This design was run with a modified .lib file in place of the original IHP SG13G2 PDK's. Gate delays, capacitances and power were changed (see the excerpt below), so these are not the results of the original IHP SG13G2. The PDK's .lef, .gds and wire RC files are unchanged.

File: src/rtl/soc_miner_dma_ctrl_if.sv
// soc_miner_dma_ctrl_if: register bus plus burst command channel
// between the copy engine (master) and its host/memory side (slave).
interface soc_miner_dma_ctrl_if #(
   parameter int ADDR_WIDTH      = 32,
   parameter int BURST_LEN_WIDTH = 4
);
   logic                       addr_valid;
   logic                       reg_write;
   logic [31:0]                reg_addr;
   logic [31:0]                reg_wdata;
   logic [31:0]                reg_rdata;
   logic                       reg_ready;
   logic                       cmd_valid;
   logic                       cmd_ready;
   logic [ADDR_WIDTH-1:0]      cmd_src;
   logic [ADDR_WIDTH-1:0]      cmd_dst;
   logic [BURST_LEN_WIDTH-1:0] cmd_len;
   logic [2:0]                 cmd_ch;
   logic                       cmd_done;

   modport master (
      input  addr_valid, reg_write, reg_addr, reg_wdata,
      output reg_rdata, reg_ready,
      output cmd_valid, cmd_src, cmd_dst, cmd_len, cmd_ch,
      input  cmd_ready, cmd_done
   );

   modport slave (
      output addr_valid, reg_write, reg_addr, reg_wdata,
      input  reg_rdata, reg_ready,
      input  cmd_valid, cmd_src, cmd_dst, cmd_len, cmd_ch,
      output cmd_ready, cmd_done
   );
endinterface

File: src/rtl/soc_miner_dma_ctrl.sv
// soc_miner_dma_ctrl: multi-channel copy engine; jobs are split into
// 4 KiB-safe bursts and channels are interleaved round-robin per burst.
module soc_miner_dma_ctrl #(
   parameter int NUM_CH          = 4,
   parameter int DATA_WIDTH      = 64,
   parameter int ADDR_WIDTH      = 32,
   parameter int BURST_LEN_WIDTH = 4
) (
   input  logic                 Clk,
   input  logic                 RESET,
   soc_miner_dma_ctrl_if.master bus,
   output logic                 irq
);
   localparam int BEAT_BYTES = DATA_WIDTH / 8;
   localparam int OFF        = $clog2(BEAT_BYTES);
   localparam int MAX_BEATS  = 1 << BURST_LEN_WIDTH;
   localparam logic [7:0] CH_MASK     = 8'((16'd1 << NUM_CH) - 16'd1);
   localparam logic [7:0] STATUS_ADDR = 8'(NUM_CH * 16);
   localparam logic [7:0] DONE_ADDR   = 8'(NUM_CH * 16 + 4);
   localparam logic [ADDR_WIDTH-1:0] ALIGN = ~ADDR_WIDTH'(BEAT_BYTES - 1);

   typedef enum logic [1:0] {IDLE, ARB, ISSUE, WAIT} state_t;

   state_t                     state_q;
   logic                       req_q, req_wr_q;
   logic [7:0]                 req_addr_q;
   logic [31:0]                req_wdata_q;
   logic [7:0]                 busy_q, done_q, irq_en_q;
   logic [ADDR_WIDTH-1:0]      src_q [8];
   logic [ADDR_WIDTH-1:0]      dst_q [8];
   logic [ADDR_WIDTH-1:0]      wsrc_q [8];
   logic [ADDR_WIDTH-1:0]      wdst_q [8];
   logic [31:0]                len_q [8];
   logic [31:0]                wrem_q [8];
   logic [2:0]                 rr_q, gnt_q;
   logic [31:0]                beats_q;
   logic                       cmd_valid_q;
   logic [ADDR_WIDTH-1:0]      cmd_src_q, cmd_dst_q;
   logic [BURST_LEN_WIDTH-1:0] cmd_len_q;

   logic [2:0]  ch, idx, arb_ch;
   logic [3:0]  off;
   logic        chan_hit, wr_en, chan_wr, go, go_empty, fin;
   logic [7:0]  done_clr, done_set;
   logic [31:0] rdata, s_room, d_room, burst;

   assign ch       = req_addr_q[6:4];
   assign off      = req_addr_q[3:0];
   assign chan_hit = !req_addr_q[7] && ({29'd0, ch} < 32'(NUM_CH));
   assign wr_en    = req_q && req_wr_q;
   assign chan_wr  = wr_en && chan_hit && !busy_q[ch];
   assign go       = chan_wr && off == 4'h0 && req_wdata_q[0];
   assign go_empty = (len_q[ch] >> OFF) == 32'd0;
   assign fin      = state_q == WAIT && bus.cmd_done
                     && wrem_q[gnt_q] == beats_q;
   assign done_clr = (wr_en && req_addr_q == DONE_ADDR)
                     ? (req_wdata_q[7:0] & CH_MASK) : 8'd0;
   // a completing set is OR-ed in after the clear, so it wins
   assign done_set = ((go && go_empty) ? (8'd1 << ch) : 8'd0)
                     | (fin ? (8'd1 << gnt_q) : 8'd0);

   always_comb begin
      rdata = 32'd0;
      if (req_q) begin
         if (chan_hit) begin
            unique case (off)
               4'h0:    rdata = {30'd0, irq_en_q[ch], 1'b0};
               4'h4:    rdata = 32'(src_q[ch]);
               4'h8:    rdata = 32'(dst_q[ch]);
               4'hC:    rdata = len_q[ch];
               default: rdata = 32'd0;
            endcase
         end else if (req_addr_q == STATUS_ADDR) begin
            rdata = 32'(busy_q & CH_MASK);
         end else if (req_addr_q == DONE_ADDR) begin
            rdata = 32'(done_q & CH_MASK);
         end
      end
   end

   always_comb begin
      idx    = 3'd0;
      arb_ch = rr_q;
      for (int i = NUM_CH - 1; i >= 0; i--) begin
         idx = 3'((int'(rr_q) + i) % NUM_CH);
         if (busy_q[idx]) arb_ch = idx;
      end
      s_room = (32'h1000 - {20'd0, wsrc_q[arb_ch][11:0]}) >> OFF;
      d_room = (32'h1000 - {20'd0, wdst_q[arb_ch][11:0]}) >> OFF;
      burst  = wrem_q[arb_ch];
      if (burst > 32'(MAX_BEATS)) burst = 32'(MAX_BEATS);
      if (burst > s_room) burst = s_room;
      if (burst > d_room) burst = d_room;
   end

   always_ff @(posedge Clk or posedge RESET) begin
      if (RESET) begin
         state_q     <= IDLE;
         req_q       <= 1'b0;
         req_wr_q    <= 1'b0;
         req_addr_q  <= 8'd0;
         req_wdata_q <= 32'd0;
         busy_q      <= 8'd0;
         done_q      <= 8'd0;
         irq_en_q    <= 8'd0;
         rr_q        <= 3'd0;
         gnt_q       <= 3'd0;
         beats_q     <= 32'd0;
         cmd_valid_q <= 1'b0;
         cmd_src_q   <= '0;
         cmd_dst_q   <= '0;
         cmd_len_q   <= '0;
         for (int c = 0; c < 8; c++) begin
            src_q[c]  <= '0;
            dst_q[c]  <= '0;
            wsrc_q[c] <= '0;
            wdst_q[c] <= '0;
            len_q[c]  <= 32'd0;
            wrem_q[c] <= 32'd0;
         end
      end else begin
         req_q <= bus.addr_valid;
         if (bus.addr_valid) begin
            req_wr_q    <= bus.reg_write;
            req_addr_q  <= bus.reg_addr[7:0];
            req_wdata_q <= bus.reg_wdata;
         end
         done_q <= (done_q & ~done_clr) | done_set;
         if (chan_wr) begin
            unique case (off)
               4'h0:    irq_en_q[ch] <= req_wdata_q[1];
               4'h4:    src_q[ch] <= ADDR_WIDTH'(req_wdata_q);
               4'h8:    dst_q[ch] <= ADDR_WIDTH'(req_wdata_q);
               4'hC:    len_q[ch] <= req_wdata_q;
               default: ;
            endcase
         end
         if (go && !go_empty) begin
            busy_q[ch] <= 1'b1;
            wsrc_q[ch] <= src_q[ch] & ALIGN;
            wdst_q[ch] <= dst_q[ch] & ALIGN;
            wrem_q[ch] <= len_q[ch] >> OFF;
         end
         unique case (state_q)
            IDLE: if (|busy_q) state_q <= ARB;
            ARB: begin
               gnt_q       <= arb_ch;
               rr_q        <= 3'((int'(arb_ch) + 1) % NUM_CH);
               beats_q     <= burst;
               cmd_src_q   <= wsrc_q[arb_ch];
               cmd_dst_q   <= wdst_q[arb_ch];
               cmd_len_q   <= BURST_LEN_WIDTH'(burst - 32'd1);
               cmd_valid_q <= 1'b1;
               state_q     <= ISSUE;
            end
            ISSUE: begin
               if (bus.cmd_ready) begin
                  cmd_valid_q <= 1'b0;
                  state_q     <= WAIT;
               end
            end
            WAIT: begin
               if (bus.cmd_done) begin
                  wsrc_q[gnt_q] <= wsrc_q[gnt_q] + ADDR_WIDTH'(beats_q << OFF);
                  wdst_q[gnt_q] <= wdst_q[gnt_q] + ADDR_WIDTH'(beats_q << OFF);
                  wrem_q[gnt_q] <= wrem_q[gnt_q] - beats_q;
                  if (fin) busy_q[gnt_q] <= 1'b0;
                  state_q <= IDLE;
               end
            end
            default: state_q <= IDLE;
         endcase
      end
   end

   assign bus.reg_ready = req_q;
   assign bus.reg_rdata = rdata;
   assign bus.cmd_valid = cmd_valid_q;
   assign bus.cmd_src   = cmd_src_q;
   assign bus.cmd_dst   = cmd_dst_q;
   assign bus.cmd_len   = cmd_len_q;
   assign bus.cmd_ch    = gnt_q;
   assign irq           = |(done_q & irq_en_q & CH_MASK);
endmodule

File: src/flat_wrapper.sv
// flat-port wrapper written by rule: the top's interface ports become plain ports
module soc_miner_dma_ctrl_flat 
#(
   parameter int NUM_CH          = 4,
   parameter int DATA_WIDTH      = 64,
   parameter int ADDR_WIDTH      = 32,
   parameter int BURST_LEN_WIDTH = 4
)
  (Clk, RESET, irq, bus_addr_valid, bus_reg_write, bus_reg_addr, bus_reg_wdata, bus_reg_rdata, bus_reg_ready, bus_cmd_valid, bus_cmd_src, bus_cmd_dst, bus_cmd_len, bus_cmd_ch, bus_cmd_ready, bus_cmd_done);
  soc_miner_dma_ctrl_if #(.ADDR_WIDTH(ADDR_WIDTH), .BURST_LEN_WIDTH(BURST_LEN_WIDTH)) bus_i ();
  input  logic Clk;
  input  logic RESET;
  output logic irq;
  input wire logic [$bits(bus_i.addr_valid)-1:0] bus_addr_valid;
  input wire logic [$bits(bus_i.reg_write)-1:0] bus_reg_write;
  input wire logic [$bits(bus_i.reg_addr)-1:0] bus_reg_addr;
  input wire logic [$bits(bus_i.reg_wdata)-1:0] bus_reg_wdata;
  output wire logic [$bits(bus_i.reg_rdata)-1:0] bus_reg_rdata;
  output wire logic [$bits(bus_i.reg_ready)-1:0] bus_reg_ready;
  output wire logic [$bits(bus_i.cmd_valid)-1:0] bus_cmd_valid;
  output wire logic [$bits(bus_i.cmd_src)-1:0] bus_cmd_src;
  output wire logic [$bits(bus_i.cmd_dst)-1:0] bus_cmd_dst;
  output wire logic [$bits(bus_i.cmd_len)-1:0] bus_cmd_len;
  output wire logic [$bits(bus_i.cmd_ch)-1:0] bus_cmd_ch;
  input wire logic [$bits(bus_i.cmd_ready)-1:0] bus_cmd_ready;
  input wire logic [$bits(bus_i.cmd_done)-1:0] bus_cmd_done;
  assign bus_i.addr_valid = bus_addr_valid;
  assign bus_i.reg_write = bus_reg_write;
  assign bus_i.reg_addr = bus_reg_addr;
  assign bus_i.reg_wdata = bus_reg_wdata;
  assign bus_reg_rdata = bus_i.reg_rdata;
  assign bus_reg_ready = bus_i.reg_ready;
  assign bus_cmd_valid = bus_i.cmd_valid;
  assign bus_cmd_src = bus_i.cmd_src;
  assign bus_cmd_dst = bus_i.cmd_dst;
  assign bus_cmd_len = bus_i.cmd_len;
  assign bus_cmd_ch = bus_i.cmd_ch;
  assign bus_i.cmd_ready = bus_cmd_ready;
  assign bus_i.cmd_done = bus_cmd_done;
  soc_miner_dma_ctrl #(.NUM_CH(NUM_CH), .DATA_WIDTH(DATA_WIDTH), .ADDR_WIDTH(ADDR_WIDTH), .BURST_LEN_WIDTH(BURST_LEN_WIDTH)) u_core (.Clk(Clk), .RESET(RESET), .bus(bus_i), .irq(irq));
endmodule
File: config.mk
export PLATFORM = ihp-sg13g2
export DESIGN_NAME = soc_miner_dma_ctrl_flat
export DESIGN_NICKNAME = d
export VERILOG_FILES = /design/src/rtl/soc_miner_dma_ctrl_if.sv /design/src/rtl/soc_miner_dma_ctrl.sv /design/src/flat_wrapper.sv
export SDC_FILE = /design/constraint.sdc
export NUM_CORES = 2
export LEC_CHECK = 0
export ABC_AREA = 1
export BUFFER_PORTS_ARGS = -buffer_cell sg13g2_buf_2
export CORE_MARGIN = 20
export CORE_UTILIZATION = 50
export CTS_CLUSTER_SIZE = 6
export DETAILED_ROUTE_END_ITERATION = 7
export LIB_FILES = /design/modified/sg13g2_stdcell_typ_1p20V_25C.lib
export PLACE_DENSITY = 0.7
export SYNTH_ARGS = -nofsm -noshare
export SYNTH_HDL_FRONTEND = slang
export SYNTH_SLANG_ARGS = --single-unit
File: constraint.sdc
create_clock -name Clk -period 34.9 [get_ports Clk]
set_input_delay 1.745 -clock Clk [delete_from_list [all_inputs] [get_ports Clk]]
set_output_delay 1.745 -clock Clk [all_outputs]
set_load 0.02 [all_outputs]
File: ihp-sg13g2_excerpts/config.mk
# From ihp-sg13g2/config.mk (excerpt)
# The design's config.mk overrides what is set with ?=.
export DONT_USE_CELLS += \
sg13g2_lgcp_1 \
sg13g2_sighold \
sg13g2_slgcp_1 \
sg13g2_dfrbp_2
export MIN_ROUTING_LAYER    ?= Metal2
export MAX_ROUTING_LAYER    ?= Metal5
File: ihp-sg13g2_excerpts/tech.lef
# From ihp-sg13g2/lef/sg13g2_tech.lef (excerpt)
LAYER Metal2
  TYPE ROUTING ;
  DIRECTION VERTICAL ;
  PITCH 0.48 ;
  WIDTH 0.20 ;
END Metal2
LAYER Metal3
  TYPE ROUTING ;
  DIRECTION HORIZONTAL ;
  PITCH 0.42 ;
  WIDTH 0.20 ;
END Metal3
LAYER Metal4
  TYPE ROUTING ;
  DIRECTION VERTICAL ;
  PITCH 0.48 ;
  WIDTH 0.20 ;
END Metal4
LAYER Metal5
  TYPE ROUTING ;
  DIRECTION HORIZONTAL ;
  PITCH 0.42 ;
  WIDTH 0.20 ;
END Metal5
# From ihp-sg13g2/lef/sg13g2_stdcell.lef (excerpt)
SITE CoreSite
  CLASS CORE ;
  SIZE 0.48 BY 3.78 ;
END CoreSite
File: ihp-sg13g2_excerpts/setRC.tcl
# From ihp-sg13g2/setRC.tcl (excerpt)
# kohm/um and pF/um, for estimates until the routed wires are extracted.
set_layer_rc -layer Metal2 -resistance 2.53519E-03 -capacitance 1.69121E-04
set_layer_rc -layer Metal3 -resistance 1.54329E-03 -capacitance 1.82832E-04
set_layer_rc -layer Metal4 -resistance 6.31424E-04 -capacitance 1.66454E-04
set_layer_rc -layer Metal5 -resistance 6.84051E-04 -capacitance 8.57431E-05
set_wire_rc -signal -resistance 2.07259E-03 -capacitance 1.73072E-04
set_wire_rc -clock -resistance 2.48603E-03 -capacitance 1.44812E-04
File: ihp-sg13g2_excerpts/modified/cells.lib
/* modified .lib: these are not the original PDK's values */
/* An excerpt, not the whole library; the values are the modified ones that the flow read. It holds,
   for a selection of cell families, the type with the most instances after synthesis. Some cells of
   the worst setup path after layout are included. Delay tables are given for some arcs of that
   path, cut to the rows and columns near its slews and loads. Of an arc's conditions, only those
   that set its delay on the path are kept. The other tables are samples, cut to their first index
   points. Other cells, attributes and tables are omitted. */
/* /design/modified/sg13g2_stdcell_typ_1p20V_25C.lib (modified) */
library (sg13g2_stdcell_typ_1p20V_25C) {
  delay_model : table_lookup;
  capacitive_load_unit (1,pf);
  leakage_power_unit : "1pW";
  time_unit : "1ns";
  voltage_unit : "1V";
  nom_voltage : 1.2;
  power_lut_template (POWER_7x7ds1) {
    variable_1 : input_transition_time;
    variable_2 : total_output_net_capacitance;
  }
  lu_table_template (TIMING_DELAY_7x7ds1) {
    variable_1 : input_net_transition;
    variable_2 : total_output_net_capacitance;
  }
  power_lut_template (passive_POWER_7x1ds1) {
    variable_1 : input_transition_time;
  }
  cell (sg13g2_a21oi_1) {
    area : 9.072;
    cell_leakage_power : 98.4502;
    pin (Y) {
      direction : "output";
      function : "!((A1*A2)+B1)";
    }
    pin (A1) {
      direction : "input";
      capacitance : 0.00283308;
    }
    pin (A2) {
      direction : "input";
      capacitance : 0.00286652;
    }
    pin (B1) {
      direction : "input";
      capacitance : 0.00270559;
    }
  }
  cell (sg13g2_a22oi_1) {
    area : 10.8486;
    pin (Y) {
      direction : "output";
      function : "!((A1*A2)+(B1*B2))";
      timing () {
        related_pin : "B2";
        timing_sense : negative_unate;
        timing_type : combinational;
        when : "(A1 * !A2)";
        cell_fall (TIMING_DELAY_7x7ds1) {
          index_1 ("0.0966, 0.174, 0.3294, 0.6408");
          index_2 ("0.001, 0.0234, 0.039");
          values ( \
            "0.106534, 0.303346, 0.418549", \
            "0.132038, 0.367618, 0.490118", \
            "0.166576, 0.468234, 0.611409", \
            "0.214846, 0.617516, 0.800452" \
          );
        }
      }
    }
    pin (A1) {
      direction : "input";
      capacitance : 0.00291739;
    }
    pin (A2) {
      direction : "input";
      capacitance : 0.00290995;
    }
    pin (B1) {
      direction : "input";
      capacitance : 0.0028556;
    }
    pin (B2) {
      direction : "input";
      capacitance : 0.00283447;
    }
  }
  cell (sg13g2_and2_1) {
    area : 9.072;
    pin (X) {
      direction : "output";
      function : "(A*B)";
      timing () {
        related_pin : "A";
        timing_sense : positive_unate;
        timing_type : combinational;
        cell_fall (TIMING_DELAY_7x7ds1) {
          index_1 ("0.0186, 0.0966, 0.174");
          index_2 ("0.001, 0.0234, 0.039");
          values ( \
            "0.0687842, 0.137004, 0.179611", \
            "0.109724, 0.179644, 0.222423", \
            "0.135241, 0.207116, 0.250148" \
          );
        }
      }
    }
    pin (A) {
      direction : "input";
      capacitance : 0.00233916;
    }
    pin (B) {
      direction : "input";
      capacitance : 0.00233323;
    }
  }
  cell (sg13g2_and3_1) {
    area : 12.7008;
    cell_leakage_power : 153.995;
    pin (X) {
      direction : "output";
      function : "(A*B*C)";
    }
    pin (A) {
      direction : "input";
      capacitance : 0.00233286;
    }
    pin (B) {
      direction : "input";
      capacitance : 0.00231326;
    }
    pin (C) {
      direction : "input";
      capacitance : 0.00232068;
    }
  }
  cell (sg13g2_buf_1) {
    area : 7.2576;
    cell_leakage_power : 177.61;
    pin (X) {
      direction : "output";
      function : "A";
      timing () {
        related_pin : "A";
        timing_sense : positive_unate;
        timing_type : combinational;
        cell_rise (TIMING_DELAY_7x7ds1) {
          index_1 ("0.174, 0.3294, 0.6408, 1.263");
          index_2 ("0.0234, 0.039, 0.0648, 0.108");
          values ( \
            "0.222013, 0.278646, 0.372163, 0.528388", \
            "0.263515, 0.320042, 0.413136, 0.569178", \
            "0.32371, 0.379752, 0.472728, 0.62819", \
            "0.409724, 0.465664, 0.557898, 0.71357" \
          );
        }
      }
    }
    pin (A) {
      direction : "input";
      capacitance : 0.00199178;
    }
  }
  cell (sg13g2_dfrbpq_1) {
    area : 48.9888;
    cell_leakage_power : 490.095;
    pin (Q) {
      direction : "output";
      function : "IQ";
      timing () {
        related_pin : "CLK";
        timing_sense : non_unate;
        timing_type : rising_edge;
        cell_rise (TIMING_DELAY_7x7ds1) {
          index_1 ("0.0186, 0.0966");
          index_2 ("0.001, 0.0234");
          values ( \
            "0.231342, 0.327903", \
            "0.286947, 0.384359" \
          );
        }
      }
    }
    pin (CLK) {
      direction : "input";
      capacitance : 0.00204956;
      internal_power () {
        rise_power (passive_POWER_7x1ds1) {
          index_1 ("0.0186, 0.0966");
          values ( \
            "0.00839557, 0.00810198" \
          );
        }
      }
    }
    pin (D) {
      direction : "input";
      capacitance : 0.00105052;
    }
    pin (RESET_B) {
      direction : "input";
      capacitance : 0.00376413;
    }
    ff (IQ,IQN) {
      clear : "RESET_B'";
      clocked_on : "CLK";
      next_state : "D";
    }
  }
  cell (sg13g2_inv_1) {
    area : 5.4432;
    cell_leakage_power : 58.593;
    pin (Y) {
      direction : "output";
      function : "!(A)";
      timing () {
        related_pin : "A";
        timing_sense : negative_unate;
        timing_type : combinational;
        cell_fall (TIMING_DELAY_7x7ds1) {
          index_1 ("0.0186, 0.0966, 0.174");
          index_2 ("0.001, 0.0234");
          values ( \
            "0.0298257, 0.108222", \
            "0.0595263, 0.176775", \
            "0.0756102, 0.227843" \
          );
        }
      }
    }
    pin (A) {
      direction : "input";
      capacitance : 0.00255203;
    }
  }
  cell (sg13g2_mux2_1) {
    area : 18.144;
    cell_leakage_power : 354.728;
    pin (X) {
      direction : "output";
      function : "(!S*A0)+(S*A1)";
      timing () {
        related_pin : "A0";
        timing_sense : positive_unate;
        timing_type : combinational;
        cell_rise (TIMING_DELAY_7x7ds1) {
          index_1 ("0.0186, 0.0966");
          index_2 ("0.001, 0.0234, 0.039");
          values ( \
            "0.0917597, 0.173782, 0.225339", \
            "0.133007, 0.215416, 0.267085" \
          );
        }
      }
    }
    pin (A0) {
      direction : "input";
      capacitance : 0.0030308;
    }
    pin (A1) {
      direction : "input";
      capacitance : 0.00314422;
    }
    pin (S) {
      direction : "input";
      capacitance : 0.00550484;
    }
  }
  cell (sg13g2_nand2_1) {
    area : 7.2576;
    cell_leakage_power : 102.369;
    pin (Y) {
      direction : "output";
      function : "!(A*B)";
      timing () {
        related_pin : "B";
        timing_sense : negative_unate;
        timing_type : combinational;
        cell_rise (TIMING_DELAY_7x7ds1) {
          index_1 ("0.0966, 0.174, 0.3294");
          index_2 ("0.001, 0.0234, 0.039");
          values ( \
            "0.064251, 0.164172, 0.218956", \
            "0.0811036, 0.206763, 0.267467", \
            "0.103384, 0.273492, 0.349324" \
          );
        }
      }
      internal_power () {
        related_pin : "B";
        rise_power (POWER_7x7ds1) {
          index_1 ("0.0186, 0.0966, 0.174");
          index_2 ("0.001, 0.0234, 0.039");
          values ( \
            "0.00128516, 0.00138236, 0.0013661", \
            "0.00118465, 0.00129268, 0.0012961", \
            "0.0012613, 0.00125205, 0.0012765" \
          );
        }
      }
    }
    pin (A) {
      direction : "input";
      capacitance : 0.00308795;
    }
    pin (B) {
      direction : "input";
      capacitance : 0.00318659;
    }
  }
  cell (sg13g2_nor2_1) {
    area : 7.2576;
    cell_leakage_power : 67.9973;
    pin (Y) {
      direction : "output";
      function : "!(A+B)";
      internal_power () {
        related_pin : "B";
        rise_power (POWER_7x7ds1) {
          index_1 ("0.0186, 0.0966, 0.174");
          index_2 ("0.001, 0.0234, 0.039");
          values ( \
            "0.00135263, 0.00160562, 0.00160714", \
            "0.00130212, 0.00145224, 0.00147375", \
            "0.00139542, 0.00143885, 0.00145038" \
          );
        }
      }
    }
    pin (A) {
      direction : "input";
      capacitance : 0.00319271;
    }
    pin (B) {
      direction : "input";
      capacitance : 0.00306501;
    }
  }
  cell (sg13g2_nor2b_1) {
    area : 9.072;
    pin (Y) {
      direction : "output";
      function : "!(A+!B_N)";
      timing () {
        related_pin : "A";
        timing_sense : negative_unate;
        timing_type : combinational;
        cell_rise (TIMING_DELAY_7x7ds1) {
          index_1 ("0.0186, 0.0966, 0.174");
          index_2 ("0.001, 0.0234, 0.039");
          values ( \
            "0.0374413, 0.178173, 0.273751", \
            "0.0617493, 0.215562, 0.311262", \
            "0.0748533, 0.25101, 0.34822" \
          );
        }
      }
    }
    pin (A) {
      direction : "input";
      capacitance : 0.00306965;
    }
    pin (B_N) {
      direction : "input";
      capacitance : 0.00237923;
    }
  }
  cell (sg13g2_o21ai_1) {
    area : 9.072;
    cell_leakage_power : 117.775;
    pin (Y) {
      direction : "output";
      function : "!((A1+A2)*B1)";
      timing () {
        related_pin : "A1";
        timing_sense : negative_unate;
        timing_type : combinational;
        cell_rise (TIMING_DELAY_7x7ds1) {
          index_1 ("0.0186, 0.0966, 0.174");
          index_2 ("0.001, 0.0234, 0.039");
          values ( \
            "0.128336, 0.429364, 0.635489", \
            "0.183069, 0.491581, 0.69825", \
            "0.218657, 0.544829, 0.752254" \
          );
        }
      }
    }
    pin (A1) {
      direction : "input";
      capacitance : 0.00256238;
    }
    pin (A2) {
      direction : "input";
      capacitance : 0.00253886;
    }
    pin (B1) {
      direction : "input";
      capacitance : 0.00243932;
    }
  }
  cell (sg13g2_or2_1) {
    area : 9.072;
    cell_leakage_power : 102.257;
    pin (X) {
      direction : "output";
      function : "(A+B)";
      timing () {
        related_pin : "A";
        timing_sense : positive_unate;
        timing_type : combinational;
        cell_rise (TIMING_DELAY_7x7ds1) {
          index_1 ("0.0186, 0.0966");
          index_2 ("0.001, 0.0234, 0.039");
          values ( \
            "0.102024, 0.221437, 0.300051", \
            "0.16929, 0.289651, 0.36836" \
          );
        }
      }
    }
    pin (A) {
      direction : "input";
      capacitance : 0.00182687;
    }
    pin (B) {
      direction : "input";
      capacitance : 0.00169987;
    }
  }
  cell (sg13g2_tielo) {
    area : 7.2576;
    cell_leakage_power : 67.1037;
    pin (L_LO) {
      direction : "output";
      function : "0";
    }
  }
  cell (sg13g2_xnor2_1) {
    area : 14.5152;
    cell_leakage_power : 171.395;
    pin (Y) {
      direction : "output";
      function : "!(A^B)";
      timing () {
        related_pin : "A";
        timing_sense : non_unate;
        timing_type : combinational;
        cell_rise (TIMING_DELAY_7x7ds1) {
          index_1 ("0.0186, 0.0966");
          index_2 ("0.001, 0.0234, 0.039");
          values ( \
            "0.0990009, 0.339275, 0.502952", \
            "0.149127, 0.397821, 0.56216" \
          );
        }
      }
    }
    pin (A) {
      direction : "input";
      capacitance : 0.00494718;
    }
    pin (B) {
      direction : "input";
      capacitance : 0.00447771;
    }
  }
}
# results with the modified .lib
======== Cells and area after synthesis, for the excerpt's cell types ========
instances and area
  cell              number  area (um^2)
  nand2_1           1044    7576.9
  dfrbpq_1          906     44383.9
  nor2_1            887     6437.5
  a21oi_1           518     4699.3
  a22oi_1           391     4241.8
  inv_1             387     2106.5
  buf_1             376     2728.9
  o21ai_1           187     1696.5
  and3_1            86      1092.3
  nor2b_1           58      526.2
  xnor2_1           57      827.4
  mux2_1            42      762.0
  and2_1            24      217.7
  or2_1             1       9.1
  tielo             1       7.3
  other types (26)  758     9064.7
  total             5723    86377.9

======== Slew, load and delay along the final worst setup path ========
With extracted wires. A load is pins plus wire; the timer also models wire resistance, so a delay can differ from the table's value at that load.
launch
  path type ............................... register -> register
  clock arrival at the launching flip-flop .. 0.5378 ns
arcs
  cell            arc       edges         wire delay to the input (ns)  input transition (ns)  fanout  output load (pF)  arc delay (ns)
  dfrbpq_1        CLK to Q  rise to rise  0.0000                        0.0267                 3       0.0100            0.2760
  inv_1           A to Y    rise to fall  0.0001                        0.0743                 5       0.0227            0.1536
  nor2_1          B to Y    fall to rise  0.0002                        0.1288                 3       0.0118            0.1454
  nand2_1         A to Y    rise to fall  0.0001                        0.1332                 6       0.0382            0.3015
  inv_1           A to Y    fall to rise  0.0007                        0.2818                 8       0.0604            0.4872
  buf_1           A to X    rise to rise  0.0017                        0.4240                 8       0.0493            0.3750
  buf_1           A to X    rise to rise  0.0007                        0.2685                 7       0.0590            0.3744
  buf_1           A to X    rise to rise  0.0040                        0.3187                 7       0.0408            0.3233
  a22oi_1         B2 to Y   rise to fall  0.0003                        0.2238                 1       0.0030            0.1657
  and2_1          A to X    fall to fall  0.0000                        0.1514                 1       0.0187            0.1838
  inv_1           A to Y    fall to rise  0.0006                        0.0853                 6       0.0385            0.2461
  nor4_1          A to Y    rise to fall  0.0009                        0.2447                 1       0.0170            0.1782
  [2 not listed]  -         -             -                             -                      -       -                 -
  nor2b_1         A to Y    fall to rise  0.0013                        0.1390                 1       0.0032            0.0855
  inv_1           A to Y    rise to fall  0.0000                        0.0702                 4       0.0176            0.1264
  nor2_1          B to Y    fall to rise  0.0001                        0.1052                 3       0.0248            0.2275
  nand2_1         A to Y    rise to fall  0.0004                        0.2392                 7       0.0906            0.6336
  inv_1           A to Y    fall to rise  0.0021                        0.6406                 5       0.0229            0.4261
  buf_1           A to X    rise to rise  0.0003                        0.3508                 6       0.0330            0.3018
  buf_1           A to X    rise to rise  0.0010                        0.1839                 6       0.0566            0.3447
  buf_1           A to X    rise to rise  0.0008                        0.3057                 8       0.0474            0.3433
  buf_1           A to X    rise to rise  0.0010                        0.2583                 8       0.0501            0.3404
  buf_1           A to X    rise to rise  0.0014                        0.2719                 8       0.0493            0.3412
  a22oi_1         B2 to Y   rise to fall  0.0011                        0.2682                 1       0.0045            0.1962
  nand2_1         B to Y    fall to rise  0.0000                        0.1748                 1       0.0032            0.0933
at the end point
  data arrival time ....................... 7.4640 ns
  required time ........................... 35.2499 ns
  setup slack ............................. 27.7859 ns

# results with the modified .lib
==> qor.csv <==
metric,value,unit
run_status,finished with violations,
violations,fanout limit,
num_antenna_cells,0,
sw_frac_of_total,33.2,%
grt_use_metal4,1.08,%
synth-warning-count,1,
stdcell_count,6248,
die_h,456,µm
cpMostUsedCell,buf_1,
path_clk_slew,0.03,ns
cp-startpoint,u_core.req_addr_q[5]$_DFFE_PP0P_,
ff2ff_path_depth,25,
grt_max_degree,17,
grt.overflow.total,0,
path_class,reg -> reg,
combPwrFrac,27.6,%
yosysUniqueCellTypes,41,
path_max_fanout,8,
final_nets,6311,
coreArea,171000,µm²
finalSetupViolCount,0,
drv_fanout,1,
tap_cells,0,
io_pins,176,
vias,43874,
antenna_found_initial,0,
p_seq_share,42.9,%
drt_first_pass_iters,5,
synth_nets,5793,
intPower,2.18,mW
syn_to_final_growth,12.7,%
drt-total-wl,216,mm
cp_slowest_cell,nand2_1,
p_sw,1.09,mW
cts_sinks,906,
worstReg2RegEnd,u_core.wsrc_q[211]$_DFF_PP0_,
clk_latency,0.54,ns
relSlewSlack,67.0,%
fin_util,56.9,%
p_per_area,33.6,nW/µm²
cts_buffer_depth,4,
fmax,141,MHz
path_buf_inv,13,
whs_path_depth,0,
drc,0,
min_period,7.11,ns
grt_busiest_layer,Metal2,
cts_resized,0,
layout_common_cells,"nand2_1, dfrbpq_1, nor2_1",
start_util,50.5,%
io_buffers,150,
use_metal2,30.2,%
dieWidth,456,µm
postCtsHoldBufs,0,
final_common_cell,nand2_1,
ys_ff_latch,906,
syn_inst,5723,
cp.required,35.25,ns
grt_pass1_wl,322,mm
crit_end,u_core.wsrc_q[211]$_DFF_PP0_,
die_area,208000,µm²
placed_cells,6039,
skew,0.0152,ns
pwr-share-clk,29.4,%
path_delay_family,buffers and inverters,
ant_nets,0,
viasPerCell,7.02,
cp-end-kind,flop,
start_kind,flop,
r2r-start,u_core.req_addr_q[5]$_DFFE_PP0P_,
avgSynthCellArea,15.1,µm²
routabilityCongestion,0.522,
rsz0062_at_grt,no,
rows,109,
vdd_drop_max,1.48,mV
nFillCells,9114,
cts.root.buffer_cell,buf_16,
dpl.hpwl,164,mm
hold_path.class,reg -> reg,
final_max_slew_viol_count,0,
max_cap_violations,0,
numCtsBuffers,200,
wl_per_cell,34.5,µm
hold_violations,0,
ctsHtreeMaxLevel,5,
tightest_slew,0.827,ns
grt_pass1_vias,42985,
critical-path-max-stage-delay,0.63,ns
drt_iter0_drc,3369,
post-route-period-util,20.4,%
cts_setup_buffers,0,
layout-drive-gt1-share,7.11,%
ys_seq_area_share,51.4,%
use_metal3,21.8,%
leakagePower,6060,nW
crit_arrival,7.46,ns
r2r_slack,27.79,ns
cts_tree,built,
grt_usage,13.1,%
syn_area,86400,µm²
fin_tns_setup,0,ns
path_depth,25,
Yosys cell counts (all sizes together):
cell,instances,share of area [%]
nand4,18,0.23
nor4,44,0.58
a21oi,519,5.5
and3,86,1.3
nand2,1056,8.9
nor3,93,1.1
dfrbpq,906,51
nand3,180,1.9
inv,404,2.7
a221oi,148,2.5
nor2,913,7.8
or2,1,0.011
a22oi,391,4.9
nand3b,6,0.088
xnor2,57,0.96
nand2b,23,0.27
a21o,6,0.088
buf,529,5.7
tielo,1,0.0084
and2,25,0.26
mux2,43,0.91
nor2b,67,0.74
xor2,20,0.34
o21ai,187,2.0
per-layer routing:
metal / wire (µm) / vias to the layer above / share of wire (%)
Metal1: - / 20868 / -
Metal2: 99500 / 20850 / 46
Metal3: 99500 / 2081 / 46
Metal4: 16000 / 75 / 7.4
Metal5: 843 / - / 0.39
sequential cells by signal, summed over array words and instances, names as in the netlist, 4 cells and up:
name,flops
u_core.dst_q,128
u_core.len_q,128
u_core.src_q,128
u_core.wdst_q,128
u_core.wrem_q,128
u_core.wsrc_q,128
u_core.bus.cmd_dst,32
u_core.bus.cmd_src,32
u_core.req_wdata_q,32
u_core.busy_q,8
u_core.req_addr_q,8
u_core.beats_q,5
u_core.bus.cmd_len,4
u_core.done_q,4
u_core.irq_en_q,4
per-stage QoR:
stage	setup WS (ns)	total power, mW	cell area (µm²)	hold WS [ns]
after global placement	27.96	2.26	87900	0.301
after floorplan	14.73	2.08	86400	0.365
final	27.79	3.27	97400	0.310
after detailed placement	27.92	2.28	87900	0.303
after global routing	27.33	3.41	97400	0.323
after CTS	27.87	3.24	97400	0.315
kinds of logic after synthesis:
group | count (synthesis) | share of synthesized area (%)
AOI/OAI and AO/OA | 1251 | 14.9
xor gates and xnor gates | 77 | 1.29
buffers and inverters | 933 | 8.39
DFF | 906 | 51.4
muxes | 43 | 0.905
other | 1 | 0.00840
and+or+nand+nor | 2512 | 23.1
power by group through the flow:
stage               Clock, mW  Combinational [mW]  Sequential (mW)
floorplan                   0               0.625             1.46
global placement            0               0.859             1.41
detailed placement          0               0.875             1.41
CTS                     0.953               0.884             1.40
global route            0.996               0.995             1.42
finish                  0.963               0.903             1.40
worst register-to-register path: stages (launching register included):
cell,delay [ns]
dfrbpq_1,0.28
inv_1,0.15
nor2_1,0.15
nand2_1,0.30
inv_1,0.49
buf_1,0.38
buf_1,0.38
buf_1,0.33
a22oi_1,0.17
and2_1,0.18
inv_1,0.25
nor4_1,0.18
nand4_1,0.10
nor3_1,0.13
nor2b_1,0.09
inv_1,0.13
nor2_1,0.23
nand2_1,0.63
inv_1,0.43
buf_1,0.30
buf_1,0.35
buf_1,0.34
buf_1,0.34
buf_1,0.34
a22oi_1,0.20
nand2_1,0.09
area by class of cell:
class                   instances  area [µm²]  share of cell area [%]
tie cells                       1        7.26                 0.00745
clock buffers                 209        9480                    9.74
multi-input cells            3883       34800                    35.7
repair buffers                845        6400                    6.58
flip-flops and latches        906       44400                    45.6
inverters                     404        2320                    2.38
how the worst min path moves through the flow:
stage                                  from  slack, ns                      endpoint
6_report       u_core.busy_q[7]$_DFFE_PP0P_       0.31  u_core.busy_q[7]$_DFFE_PP0P_
5_1_grt        u_core.busy_q[4]$_DFFE_PP0P_       0.32  u_core.busy_q[4]$_DFFE_PP0P_
4_1_cts        u_core.busy_q[7]$_DFFE_PP0P_       0.32  u_core.busy_q[7]$_DFFE_PP0P_
3_5_place_dp   u_core.busy_q[7]$_DFFE_PP0P_       0.30  u_core.busy_q[7]$_DFFE_PP0P_
3_3_place_gp   u_core.busy_q[7]$_DFFE_PP0P_       0.30  u_core.busy_q[7]$_DFFE_PP0P_
2_1_floorplan  u_core.busy_q[7]$_DFFE_PP0P_       0.37  u_core.busy_q[7]$_DFFE_PP0P_
No activity file was read; power rests on OpenSTA's default activity.
